===== src/rtl/fifo_reader.sv =====
// Drains a fifo through a two-entry skid buffer onto a registered valid/ready stream.
// Optional even parity on m_parity_o when FIFO_READER_PARITY_EN is defined.
module fifo_reader #(
    parameter int unsigned WordLength = 8,
    parameter int unsigned BurstLen   = 4
) (
    input  logic                  clk_i,
    input  logic                  rst_i,
    input  logic                  fifo_empty_i,
    input  logic [WordLength-1:0] fifo_r_data_i,
    output logic                  fifo_rd_o,
    output logic [WordLength-1:0] m_data_o,
    output logic                  m_valid_o,
    input  logic                  m_ready_i,
    output logic                  m_last_o,
    output logic                  m_parity_o,
    output logic                  busy_o
);

    localparam int unsigned CntW = (BurstLen > 1) ? $clog2(BurstLen) : 1;
    localparam logic [CntW-1:0] CntMax = CntW'(BurstLen - 1);

    typedef enum logic [1:0] {StEmpty, StOne, StTwo} state_e;

    state_e                state_q, state_d;
    logic [WordLength-1:0] data_q, data_d;
    logic [WordLength-1:0] skid_q, skid_d;
    logic [CntW-1:0]       cnt_q, cnt_d;
    logic                  pop;
    logic                  hs;

    // Pop depends only on registered state, never on m_ready_i.
    assign pop       = ~fifo_empty_i & (state_q != StTwo) & ~rst_i;
    assign fifo_rd_o = pop;
    assign m_valid_o = (state_q != StEmpty);
    assign hs        = m_valid_o & m_ready_i;
    assign m_data_o  = data_q;
    assign m_last_o  = m_valid_o & (cnt_q == CntMax);
    assign busy_o    = m_valid_o | (cnt_q != '0);

`ifdef FIFO_READER_PARITY_EN
    assign m_parity_o = m_valid_o & (^data_q);
`else
    assign m_parity_o = 1'b0;
`endif

    always_comb begin
        state_d = state_q;
        data_d  = data_q;
        skid_d  = skid_q;
        cnt_d   = cnt_q;
        unique case (state_q)
            StEmpty: begin
                if (pop) begin
                    state_d = StOne;
                    data_d  = fifo_r_data_i;
                end
            end
            StOne: begin
                if (pop && !hs) begin
                    state_d = StTwo;
                    skid_d  = fifo_r_data_i;
                end else if (pop && hs) begin
                    data_d = fifo_r_data_i;
                end else if (hs) begin
                    state_d = StEmpty;
                end
            end
            StTwo: begin
                if (hs) begin
                    state_d = StOne;
                    data_d  = skid_q;
                end
            end
            default: state_d = StEmpty;
        endcase
        if (hs) begin
            cnt_d = (cnt_q == CntMax) ? '0 : cnt_q + CntW'(1);
        end
    end

    always_ff @(posedge clk_i or posedge rst_i) begin
        if (rst_i) begin
            state_q <= StEmpty;
            data_q  <= '0;
            skid_q  <= '0;
            cnt_q   <= '0;
        end else begin
            state_q <= state_d;
            data_q  <= data_d;
            skid_q  <= skid_d;
            cnt_q   <= cnt_d;
        end
    end

endmodule


===== config.mk =====
export PLATFORM = ihp-sg13g2
export DESIGN_NAME = fifo_reader
export DESIGN_NICKNAME = d
export VERILOG_FILES = /design/src/rtl/fifo_reader.sv
export SDC_FILE = /design/constraint.sdc
export NUM_CORES = 1
export LEC_CHECK = 0
export ABC_CLOCK_PERIOD_IN_PS = 1260
export BUFFER_PORTS_ARGS = -buffer_cell sg13g2_buf_2
export CORE_AREA = 18 18 81 84
export CTS_CLUSTER_DIAMETER = 40
export DETAILED_ROUTE_END_ITERATION = 6
export DIE_AREA = 0 0 99 102
export PLACE_DENSITY_LB_ADDON = 0.25
export RECOVER_POWER = 25
export SLEW_MARGIN = 40
export SYNTH_ARGS = -nofsm -noshare
export SYNTH_HDL_FRONTEND = slang
export SYNTH_SLANG_ARGS = --single-unit

===== constraint.sdc =====
create_clock -name clk_i -period 1.26 [get_ports clk_i]
set_input_delay 0.252 -clock clk_i [delete_from_list [all_inputs] [get_ports clk_i]]
set_output_delay 0.252 -clock clk_i [all_outputs]
set_load 0.01 [all_outputs]

# Yosys cells after proc, flatten, opt, wreduce, memory -nomap -nowiden

Cells that the tools add are included.
Widths: inputs -> output; s select.

Register bits after elaboration: 20
Input bits: 12
Output and inout port bits: 13
Word-level logic and storage cells: 44

Add/sub/neg operators: 1
Eq/ne operators: 10
Multiplexer cells: 12
Bitwise operators: 7
Reductions and logical operators: 10

Operators with widths:

| operator            | count |
|---|---|
| $mux 8              | 4 |
| $pmux 8 s3          | 1 |
| $mux 2              | 6 |
| $ne 2x2->1 const B  | 5 |
| $ne 3x3->1 const B  | 2 |
| $pmux 2 s3          | 1 |
| $reduce_and 5->1    | 1 |
| $and 1x1->1         | 4 |
| $eq 2x2->1 const B  | 2 |
| $reduce_and 4->1    | 1 |
| $reduce_bool 2->1   | 2 |
| $reduce_bool 3->1   | 1 |
| $add 2x1->2 const B | 1 |
| $eq 2x1->1 const B  | 1 |
| $logic_and 1x1->1   | 2 |
| $logic_not 2->1     | 1 |
| $not 1->1           | 2 |
| $reduce_and 2->1    | 1 |
| $logic_not 1->1     | 1 |
| $or 1x1->1          | 1 |

# Longest topological paths before layout

Gate-level depths: netlist of run 1.

Word-level depth: 7
Mapped depth: 4
Depth with buffers taken out: 3

# Least setup slack after synthesis of run 1

Ideal clock, no wire load.

Path kind: input port to flip-flop
From: in m_ready_i
To: reg data_q[0] (netlist: m_data_o[0])
Setup time: 0.122 ns
Data arrival time: 0.770 ns
Data required time: 1.138 ns
Path slack: 0.369 ns
Stages: 4
Path buffers: 1
Cell sequence: nor2b_1 > a221oi_1 > buf_4 > mux2_1

Longest elaborated chain between the ends: 5
Elaborated cells on any way between the ends: 8
Classes of those cells: eq/ne: 3; bitwise: 1; reduce/logical: 4

RTL lines:

| item                                  | RTL line | RTL |
|---|---|---|
| start, declared                       | 14       | `input logic m_ready_i,` |
| $and 1x1->1 (*)                       | 36       | `assign hs = m_valid_o & m_ready_i;` |
| $logic_not 1->1                       | 60       | `if (pop && !hs) begin` |
| $logic_and 1x1->1                     | 60       |  |
| $ne 2x2->1 (no source line)           | --       |  |
| $reduce_and 5->1 (no source line) (*) | --       |  |
| end signal, assigned                  | 90       | `data_q <= data_d;` |
| end, declared                         | 26       | `logic [WordLength-1:0] data_q, data_d;` |

Mark *: on every way between the ends. The rest lies on a longest branch, timed or not.
A chain may end at the register's enable or synchronous reset.

# Final worst setup path of run 1

From: reg state_q[1]
To: out fifo_rd_o

Longest elaborated chain between the ends: 3

RTL lines:

| item                     | RTL line | RTL |
|---|---|---|
| start, declared          | 25       | `state_e state_q, state_d;` |
| start signal, assigned   | 84       | `state_q <= StEmpty;` |
| start signal, assigned   | 89       | `state_q <= state_d;` |
| $ne 2x2->1               | 33       | `assign pop = ~fifo_empty_i & (state_q != StTwo) & ~rst_i;` |
| $and 1x1->1 (2 in a row) | 33       |  |
| end, declared            | 11       | `output logic fifo_rd_o,` |

No other way between the ends.

==> results of run 1 <==
-- repair_timing --
action                     4_1_cts  5_1_grt
setup endpoints to repair        0        1
gates resized for setup          0        1
hold endpoints to repair         0        0
-- registers in the layout, summed over array words and instances (netlist names) --
name / count
cnt_q: 2
m_data_o: 8
skid_q: 8
state_q: 2
-- report_power, final --
group	internal (uW)	total [uW]	switching, uW
Combinational	204	324	120
Clock	78.9	206	127
Sequential	1140	1220	81.0
-- worst max-delay path, stage by stage (launching register included) --
cell and delay (ps):
dfrbpq_1 270, nand2b_1 90, buf_1 150, and2_1 110
buf_2 80
-- worst max path at each step --
stage,depth (start not counted),slack (ps),startpoint,to
6_report,4,120,state_q[1],fifo_rd_o
3_3_place_gp,5,210,m_ready_i,m_data_o[2]
4_1_cts,4,50,state_q[0],fifo_rd_o
5_1_grt,4,40,state_q[1],fifo_rd_o
2_1_floorplan,4,370,m_ready_i,m_data_o[0]
3_5_place_dp,5,180,m_ready_i,m_data_o[4]
-- cell usage after synthesis (all sizes together) --
cell type   n  area [um^2]
nor3        1         16.3
nand3       2         18.1
inv         2         10.9
nand2b      2         18.1
and3        1         12.7
mux2       25          454
a221oi      1         14.5
xnor2       2         29.0
nand2       1         7.26
and2        1         9.07
buf         5         52.6
or2         1         10.9
nor2        2         14.5
a21oi       2         18.1
o21ai       1         9.07
or3         1         12.7
tielo       1         7.26
nor4        1         21.8
dfrbpq     20          980
nor2b       2         21.8
-- cells by family after synthesis --
kind of cell | after synthesis | share of synthesized area [%]
AO/OA/AOI/OAI | 4 | 2.40
AND/OR/NAND/NOR | 15 | 9.39
other | 1 | 0.418
buffers and inverters | 7 | 3.65
flip-flops | 20 | 56.4
multiplexers | 25 | 26.1
XOR/XNOR | 2 | 1.67
-- stage by stage --
stage                     hold slack, ps  instance area, um^2  power, uW  instances
after global routing                 237                 1990       1840        104
after CTS                            235                 1990       1770        104
after detailed placement             291                 1950       1570         99
after global placement               278                 1950       1560         99
final                                241                 1990       1750        104
after floorplan                      268                 1740       1430         74
-- area by class of cell --
type / instances / area (um^2) / area share, %
multi-input combinational: 46 / 684 / 34.4
timing repair buffer: 30 / 259 / 13.0
inverter: 2 / 10.9 / 0.547
clock buffer: 5 / 45.4 / 2.28
tie: 1 / 7.26 / 0.365
sequential: 20 / 982 / 49.4
-- routing by layer --
metal | track usage (%) | vias up | wire length [um]
Metal2 | 10.7 | 276 | 1500
Metal4 | 0 | 0 | 10
Metal3 | 6.43 | 4 | 1200
Metal5 | 0 | - | 0
Metal1 | - | 333 | -
==> flow_summary.yaml, run 1 <==
status:
  status: "finished clean"
route:
  drt_wl_total_um: 2710
  wl_per_cell_um: 26.0
  first_pass_iters: 3
  viasPerCell: 5.89
  vias: 613
  drtAntennaViolNets: 0
  drt_iter0_drc: 17
  drc: 0
clock_tree:
  htreeDepth: 2
  cts_buffers: 5
  root_buffer: "buf_2"
  cts_tree: "done"
  clk_latency_ps: 190
  postCtsSetupRepairBufs: 0
  clk_pin_slew_ps: 60
  cts_max_path_buffers: 2
  clock-sinks: 20
  cts-hold-fix-buffers: 0
place:
  portBuffers: 23
  dp_worst_setup_slack_ps: 184
  post-dp-hpwl_um: 2150
  gp_congestion: 0.489
sta:
  drv_fanout: 0
  hold_viol: 0
  setup_violations: 0
  tns_ps: 0
  worstMarginPinSlew_ps: 228
  slew_headroom_pct: 90.9
  skew_ps: 1.29
  max_freq_mhz: 878
  layout_setup_ws_ps: 121
  rsz0062_at_grt: "no"
  final_max_slew_viol_count: 0
  fin_crit_ps: 1140
  period_share_pct: 90.4
floorplanning:
  dieArea_um2: 10100
  dieHeight_um: 102
  taps: 0
  coreArea_um2: 4010
  boundaryPins: 25
  die_w_um: 99
  rows: 17
  initial_core_util_pct: 43.3
synth:
  syn_area_um2: 1740
  synth.distinct_cells: 23
  synth_fp_nets: 86
  syn_inst: 74
  ys_warn_count: 1
  synth.avg_cell_area_um2: 23.5
  ys_ff_latch: 20
  ys_seq_area_share_pct: 56.4
setup_path:
  ff2ff_setup_slack_ps: 270
  r2r_end: "m_data_o[6]"
  reg2regPathDepth: 4
  crit_arrival_ps: 890
  worstPathRequired_ps: 1010
  rr_startpoint: "state_q[1]"
  critPathLaunchType: "flip-flop"
  critPathMaxFanout: 7
  critical_path_class: "flip-flop to primary output"
  end_kind: "primary output"
worst_hold_path:
  hold_class: "input port to flip-flop"
  min_path_cells: 2
  hold_path_end: "state_q[1]"
  hold_start: "m_ready_i"
global_routing:
  grt_max_degree: 9
  grt_pass1_vias: 688
  grtUsageTotal_pct: 4.18
  overflow: 0
  grt_antenna_before_repair: 0
  grt_pass1_wl_um: 4410
cells_and_area:
  final_util_pct: 49.6
  syn_to_final_growth_pct: 14.4
  final_cell_mix: "buf_2 (28), mux2_1 (25), dfrbpq_1 (19), buf_1 (7)"
  nFillCells: 239
  nNetsFinal: 118
  final_common_cell: "buf_2"
  antennaDiodeCount: 0
  layout-drive-gt1-share_pct: 30.8
power_and_ir_drop:
  ir_drop_mv: 2.44
  power_leakage_uw: 0.136
  p_per_area_nw_per_um2: 880
run:
  drv_cap: 0
No activity file was read; power rests on OpenSTA's default activity.
==> run 2, diff against run 1 <==
--- a/config.mk
+++ b/config.mk
@@ -7,10 +7,9 @@
 export LEC_CHECK = 0
 export ABC_CLOCK_PERIOD_IN_PS = 1260
 export BUFFER_PORTS_ARGS = -buffer_cell sg13g2_buf_2
-export CORE_AREA = 18 18 81 84
+export CORE_UTILIZATION = 45
 export CTS_CLUSTER_DIAMETER = 40
 export DETAILED_ROUTE_END_ITERATION = 6
-export DIE_AREA = 0 0 99 102
 export PLACE_DENSITY_LB_ADDON = 0.25
 export RECOVER_POWER = 25
 export SLEW_MARGIN = 40
==> run 2 against run 1 <==
First-iteration DRC count grew to 2.9 times the previous value. Critical endpoint is now busy_o. Final area grew 0.37%. Highest routed layer unchanged. Setup slack gained 20 ps. Largest power group unchanged. Count of clock-buffer cells in the layout is the same. Power grew 0.45%. Register-to-register slack lost 50 ps. Wire length grew 2.9%. Largest cell class unchanged. Combinational power grew 1%.
==> flow_summary.yaml, run 2 (synthesis results as in run 1) <==
status:
  status: "finished clean"
place:
  placed_cells: 100
  post-dp-hpwl_um: 2180
  gp_congestion: 0.481
  portBuffers: 23
power_and_ir_drop:
  p_per_area_nw_per_um2: 881
  power_leakage_uw: 0.119
  ir_drop_mv: 7.46
setup_path:
  critPathMaxFanout: 7
  critPathLaunchType: "flip-flop"
  critical_path_class: "flip-flop to primary output"
  crit_arrival_ps: 870
  rr_startpoint: "state_q[0]"
  crit_start: "state_q[1]"
  worstPathRequired_ps: 1010
  end_kind: "primary output"
clock_tree:
  cts_max_path_buffers: 2
  cts_resized: 0
  htreeDepth: 2
  clock-sinks: 20
  cts-hold-fix-buffers: 0
  clk_latency_ps: 190
  root_buffer: "buf_2"
  clk_pin_slew_ps: 60
  postCtsSetupRepairBufs: 0
  cts_buffers: 5
  cts_tree: "done"
route:
  wl_per_cell_um: 26.8
  first_pass_iters: 4
  drc: 0
  vias: 611
  drt_iter0_drc: 49
  drtAntennaViolNets: 0
  drt_wl_total_um: 2790
  viasPerCell: 5.88
run:
  drv_cap: 0
sta:
  max_freq_mhz: 894
  rsz0062_at_grt: "no"
  setup_violations: 0
  hold-worst-slack_ps: 244
  final_max_slew_viol_count: 0
  worstMarginPinSlew_ps: 201
  period_share_pct: 88.8
  tns_ps: 0
  slew_headroom_pct: 92.0
  hold_viol: 0
  skew_ps: 4.78
  fin_crit_ps: 1120
  drv_fanout: 0
cells_and_area:
  syn_to_final_growth_pct: 14.8
  multiInputGateArea_um2: 693
  antennaDiodeCount: 0
  final_common_cell: "buf_2"
  stdcell_count: 104
  final_cell_mix: "buf_2 (28), mux2_1 (25), dfrbpq_1 (20), buf_1 (7)"
  nNetsFinal: 118
  layout-drive-gt1-share_pct: 31.7
  nFillCells: 203
  seq_area_um2: 980
global_routing:
  grtUsageTotal_pct: 4.70
  grt_pass1_wl_um: 4550
  grt_max_degree: 9
  overflow: 0
  grt_pass1_vias: 707
  grt_antenna_before_repair: 0
floorplanning:
  coreArea_um2: 3720
  taps: 0
  dieArea_um2: 9440
  initial_core_util_pct: 46.8
  die_w_um: 97.2
  boundaryPins: 25
  dieHeight_um: 97.2
  rows: 16
worst_hold_path:
  hold_start: "m_ready_i"
  hold_class: "input port to flip-flop"
## run 2: changes by cell type in the layout (fill, tap and decap cells not counted)
cell	change
nor2b_2	+1
dfrbpq_2	-1
nand2b_1	-1
nand2b_2	+1
nor2b_1	-1
dfrbpq_1	+1
## run 2: report_power, final
group	total [uW]	switching, uW	internal [uW]
clock network	205	126	78.8
registers	1230	87.0	1140
logic	328	122	206
total	1760	335	1420
## run 2: metal layers
metal   share of wire, %  wire (um)  GRT usage (%)
Metal3                46       1270           7.65
Metal2                53       1490           11.6
Metal5                 0          0              0
Metal4              0.97         27              0
## run 2: final timing paths
path / end / slack (ps) / cells past startpoint
max: busy_o / 140 / 3
min: state_q[1] / 240 / 2
max reg2reg: m_data_o[0] / 220 / 4
min reg2reg: cnt_q[1] / 300 / 1
max in group asynchronous: m_data_o[5] / 550 / 3
min in group asynchronous: skid_q[3] / 440 / 2
## run 2: through the flow
stage	instance area [um^2]	power [uW]	util, %	setup slack [ps]
floorplan	1740	1430	-	369
global placement	1950	1550	52.6	212
detailed placement	1950	1570	52.6	179
CTS	2000	1770	53.8	42.5
global route	2000	1850	53.7	53.9
finish	2000	1760	53.7	141
## run 2: final cells by class
type / instances / share of cell area (%)
inverters: 2 / 0.545
flip-flops and latches: 20 / 49.1
clock buffers: 5 / 2.27
repair buffers: 30 / 13.0
tie cells: 1 / 0.364
multi-input cells: 46 / 34.7
## run 2: critical path, stage by stage, from the launching register on
cell	delay, ps
dfrbpq_1	260
or2_2	190
or3_1	140
buf_2	80
==> run 3, diff against run 2 <==
==> constraint.sdc (replaced) <==
create_clock -name clk_i -period 1.26 [get_ports clk_i]
set_input_delay 0 -clock clk_i [delete_from_list [all_inputs] [get_ports clk_i]]
set_output_delay 0 -clock clk_i [all_outputs]
set_load 0.01 [all_outputs]
==> run 3 against run 2 <==
Flip-flop and latch count stayed put. Fmax is 5.2% higher. Critical path depth is 1 higher. Sequential share of layout area is 3.2 points lower. Highest routed layer unchanged.
==> flow_summary.yaml, run 3 (synthesis results as in run 1) <==
setup_path:
  end_kind: "flip-flop"
  critPathMaxFanout: 7
  worstPathRequired_ps: 1340
  critPathSlowestCell: "dfrbpq_1"
  ff2ff_setup_slack_ps: 200
  path_buf_inv: 1
  slowest_delay_ps: 270
  critPathLaunchType: "flip-flop"
  critical_path_class: "flip-flop to flip-flop"
  reg2regPathDepth: 4
  cp_cell_sequence: "nand2b_1 -> buf_1 -> mux2_1 -> mux2_1"
  crit_family: "multiplexers"
  cp_num_cells: 4
  cpMostUsedCell: "mux2_1"
  crit_arrival_ps: 1150
  r2r_end: "m_data_o[4]"
  rr_startpoint: "state_q[0]"
clock_tree:
  clk_pin_slew_ps: 70
  cts_max_path_buffers: 2
  clock-sinks: 20
  cts-hold-fix-buffers: 5
  cts_resized: 0
  cts_tree: "done"
  cts_buffers: 5
  root_buffer: "buf_2"
  postCtsSetupRepairBufs: 0
  clk_latency_ps: 200
  htreeDepth: 2
place:
  placed_cell_area_um2: 1950
  post-dp-hpwl_um: 2160
  portBuffers: 23
  gp_congestion: 0.478
  placed_cells: 99
cells_and_area:
  final_area_um2: 2140
  stdcell_count: 113
  layout-drive-gt1-share_pct: 27.4
  antennaDiodeCount: 0
  nNetsFinal: 127
  final_common_cell: "buf_2"
  final_util_pct: 57.5
  final_cell_mix: "buf_2 (27), mux2_1 (25), dfrbpq_1 (20), dlygate4sd3_1 (9), buf_1 (8)"
  syn_to_final_growth_pct: 22.9
floorplanning:
  taps: 0
  initial_core_util_pct: 46.8
  boundaryPins: 25
  coreArea_um2: 3720
  dieHeight_um: 97.2
  dieArea_um2: 9440
  die_w_um: 97.2
  rows: 16
worst_hold_path:
  hold_class: "input port to flip-flop"
  hold_path_end: "state_q[1]"
  min_path_cells: 4
  hold_start: "fifo_empty_i"
route:
  drc: 0
  first_pass_iters: 4
  drtAntennaViolNets: 0
  drt_iter0_drc: 44
  drt_wl_total_um: 2820
  vias: 652
  wl_per_cell_um: 25.0
  viasPerCell: 5.77
sta:
  slew_headroom_pct: 90.1
  final_max_slew_viol_count: 0
  period_share_pct: 84.4
  setup_violations: 0
  max_freq_mhz: 941
  tns_ps: 0
  skew_ps: 14.1
  drv_fanout: 0
  hold_viol: 0
  rsz0062_at_grt: "no"
  fin_crit_ps: 1060
  worstMarginPinSlew_ps: 248
power_and_ir_drop:
  fin_total_pwr_uw: 1780
  p_per_area_nw_per_um2: 832
  ir_drop_mv: 4.61
  power_leakage_uw: 0.112
global_routing:
  grt_antenna_before_repair: 0
  grt_max_degree: 9
  overflow: 0
  grt_pass1_wl_um: 4620
  grt_pass1_vias: 725
  grtUsageTotal_pct: 4.71
run:
  drv_cap: 0
status:
  status: "finished clean"
## run 3: changes by cell type in the layout (fill, tap and decap cells not counted), sizes merged
cell / delta
dlygate4sd3: +9
## run 3: per-stage QoR
stage | hold WS (ps) | setup slack [ps]
2_1_floorplan | 55.9 | 383
3_5_place_dp | 190 | 206
4_1_cts | 3.55 | 184
5_1_grt | 25.7 | 71.9
3_3_place_gp | 184 | 254
6_report | 40.6 | 197
## run 3: metal layers
layer   wire (um)  track usage, %  vias up
Metal5          0               0        -
Metal4          5               0        0
Metal3       1320            7.69        3
Metal2       1490            11.6      299
Metal1          -               -      350
## run 3: layout make-up
type                       instances  area (um^2)
fill                             203         1580
sequential                        20          980
multi-input combinational         46          688
timing repair buffer              39          405
clock buffer                       5         45.4
inverter                           2         10.9
tie                                1         7.26
## run 3: where the power goes
| part | total, uW | internal (uW) | switching, uW |
|---|---|---|---|
| clock | 215 | 79.1 | 136 |
| sequential | 1220 | 1140 | 81.2 |
| combinational | 343 | 219 | 124 |
| total | 1780 | 1440 | 341 |
## run 3: tightest hold or removal path, cell delays in order
cell and delay (ps):
buf_2 80, nor3_2 40, a21oi_1 70, nor2_1 30
## run 3: worst max path at each step
stage                     startpoint     endpoint  slack, ps
after global routing      state_q[1]    fifo_rd_o         70
after global placement    state_q[0]  m_data_o[1]        250
after CTS                 state_q[1]    fifo_rd_o        180
final                     state_q[0]  m_data_o[4]        200
after floorplan           state_q[1]  m_data_o[0]        380
after detailed placement  state_q[0]  m_data_o[4]        210
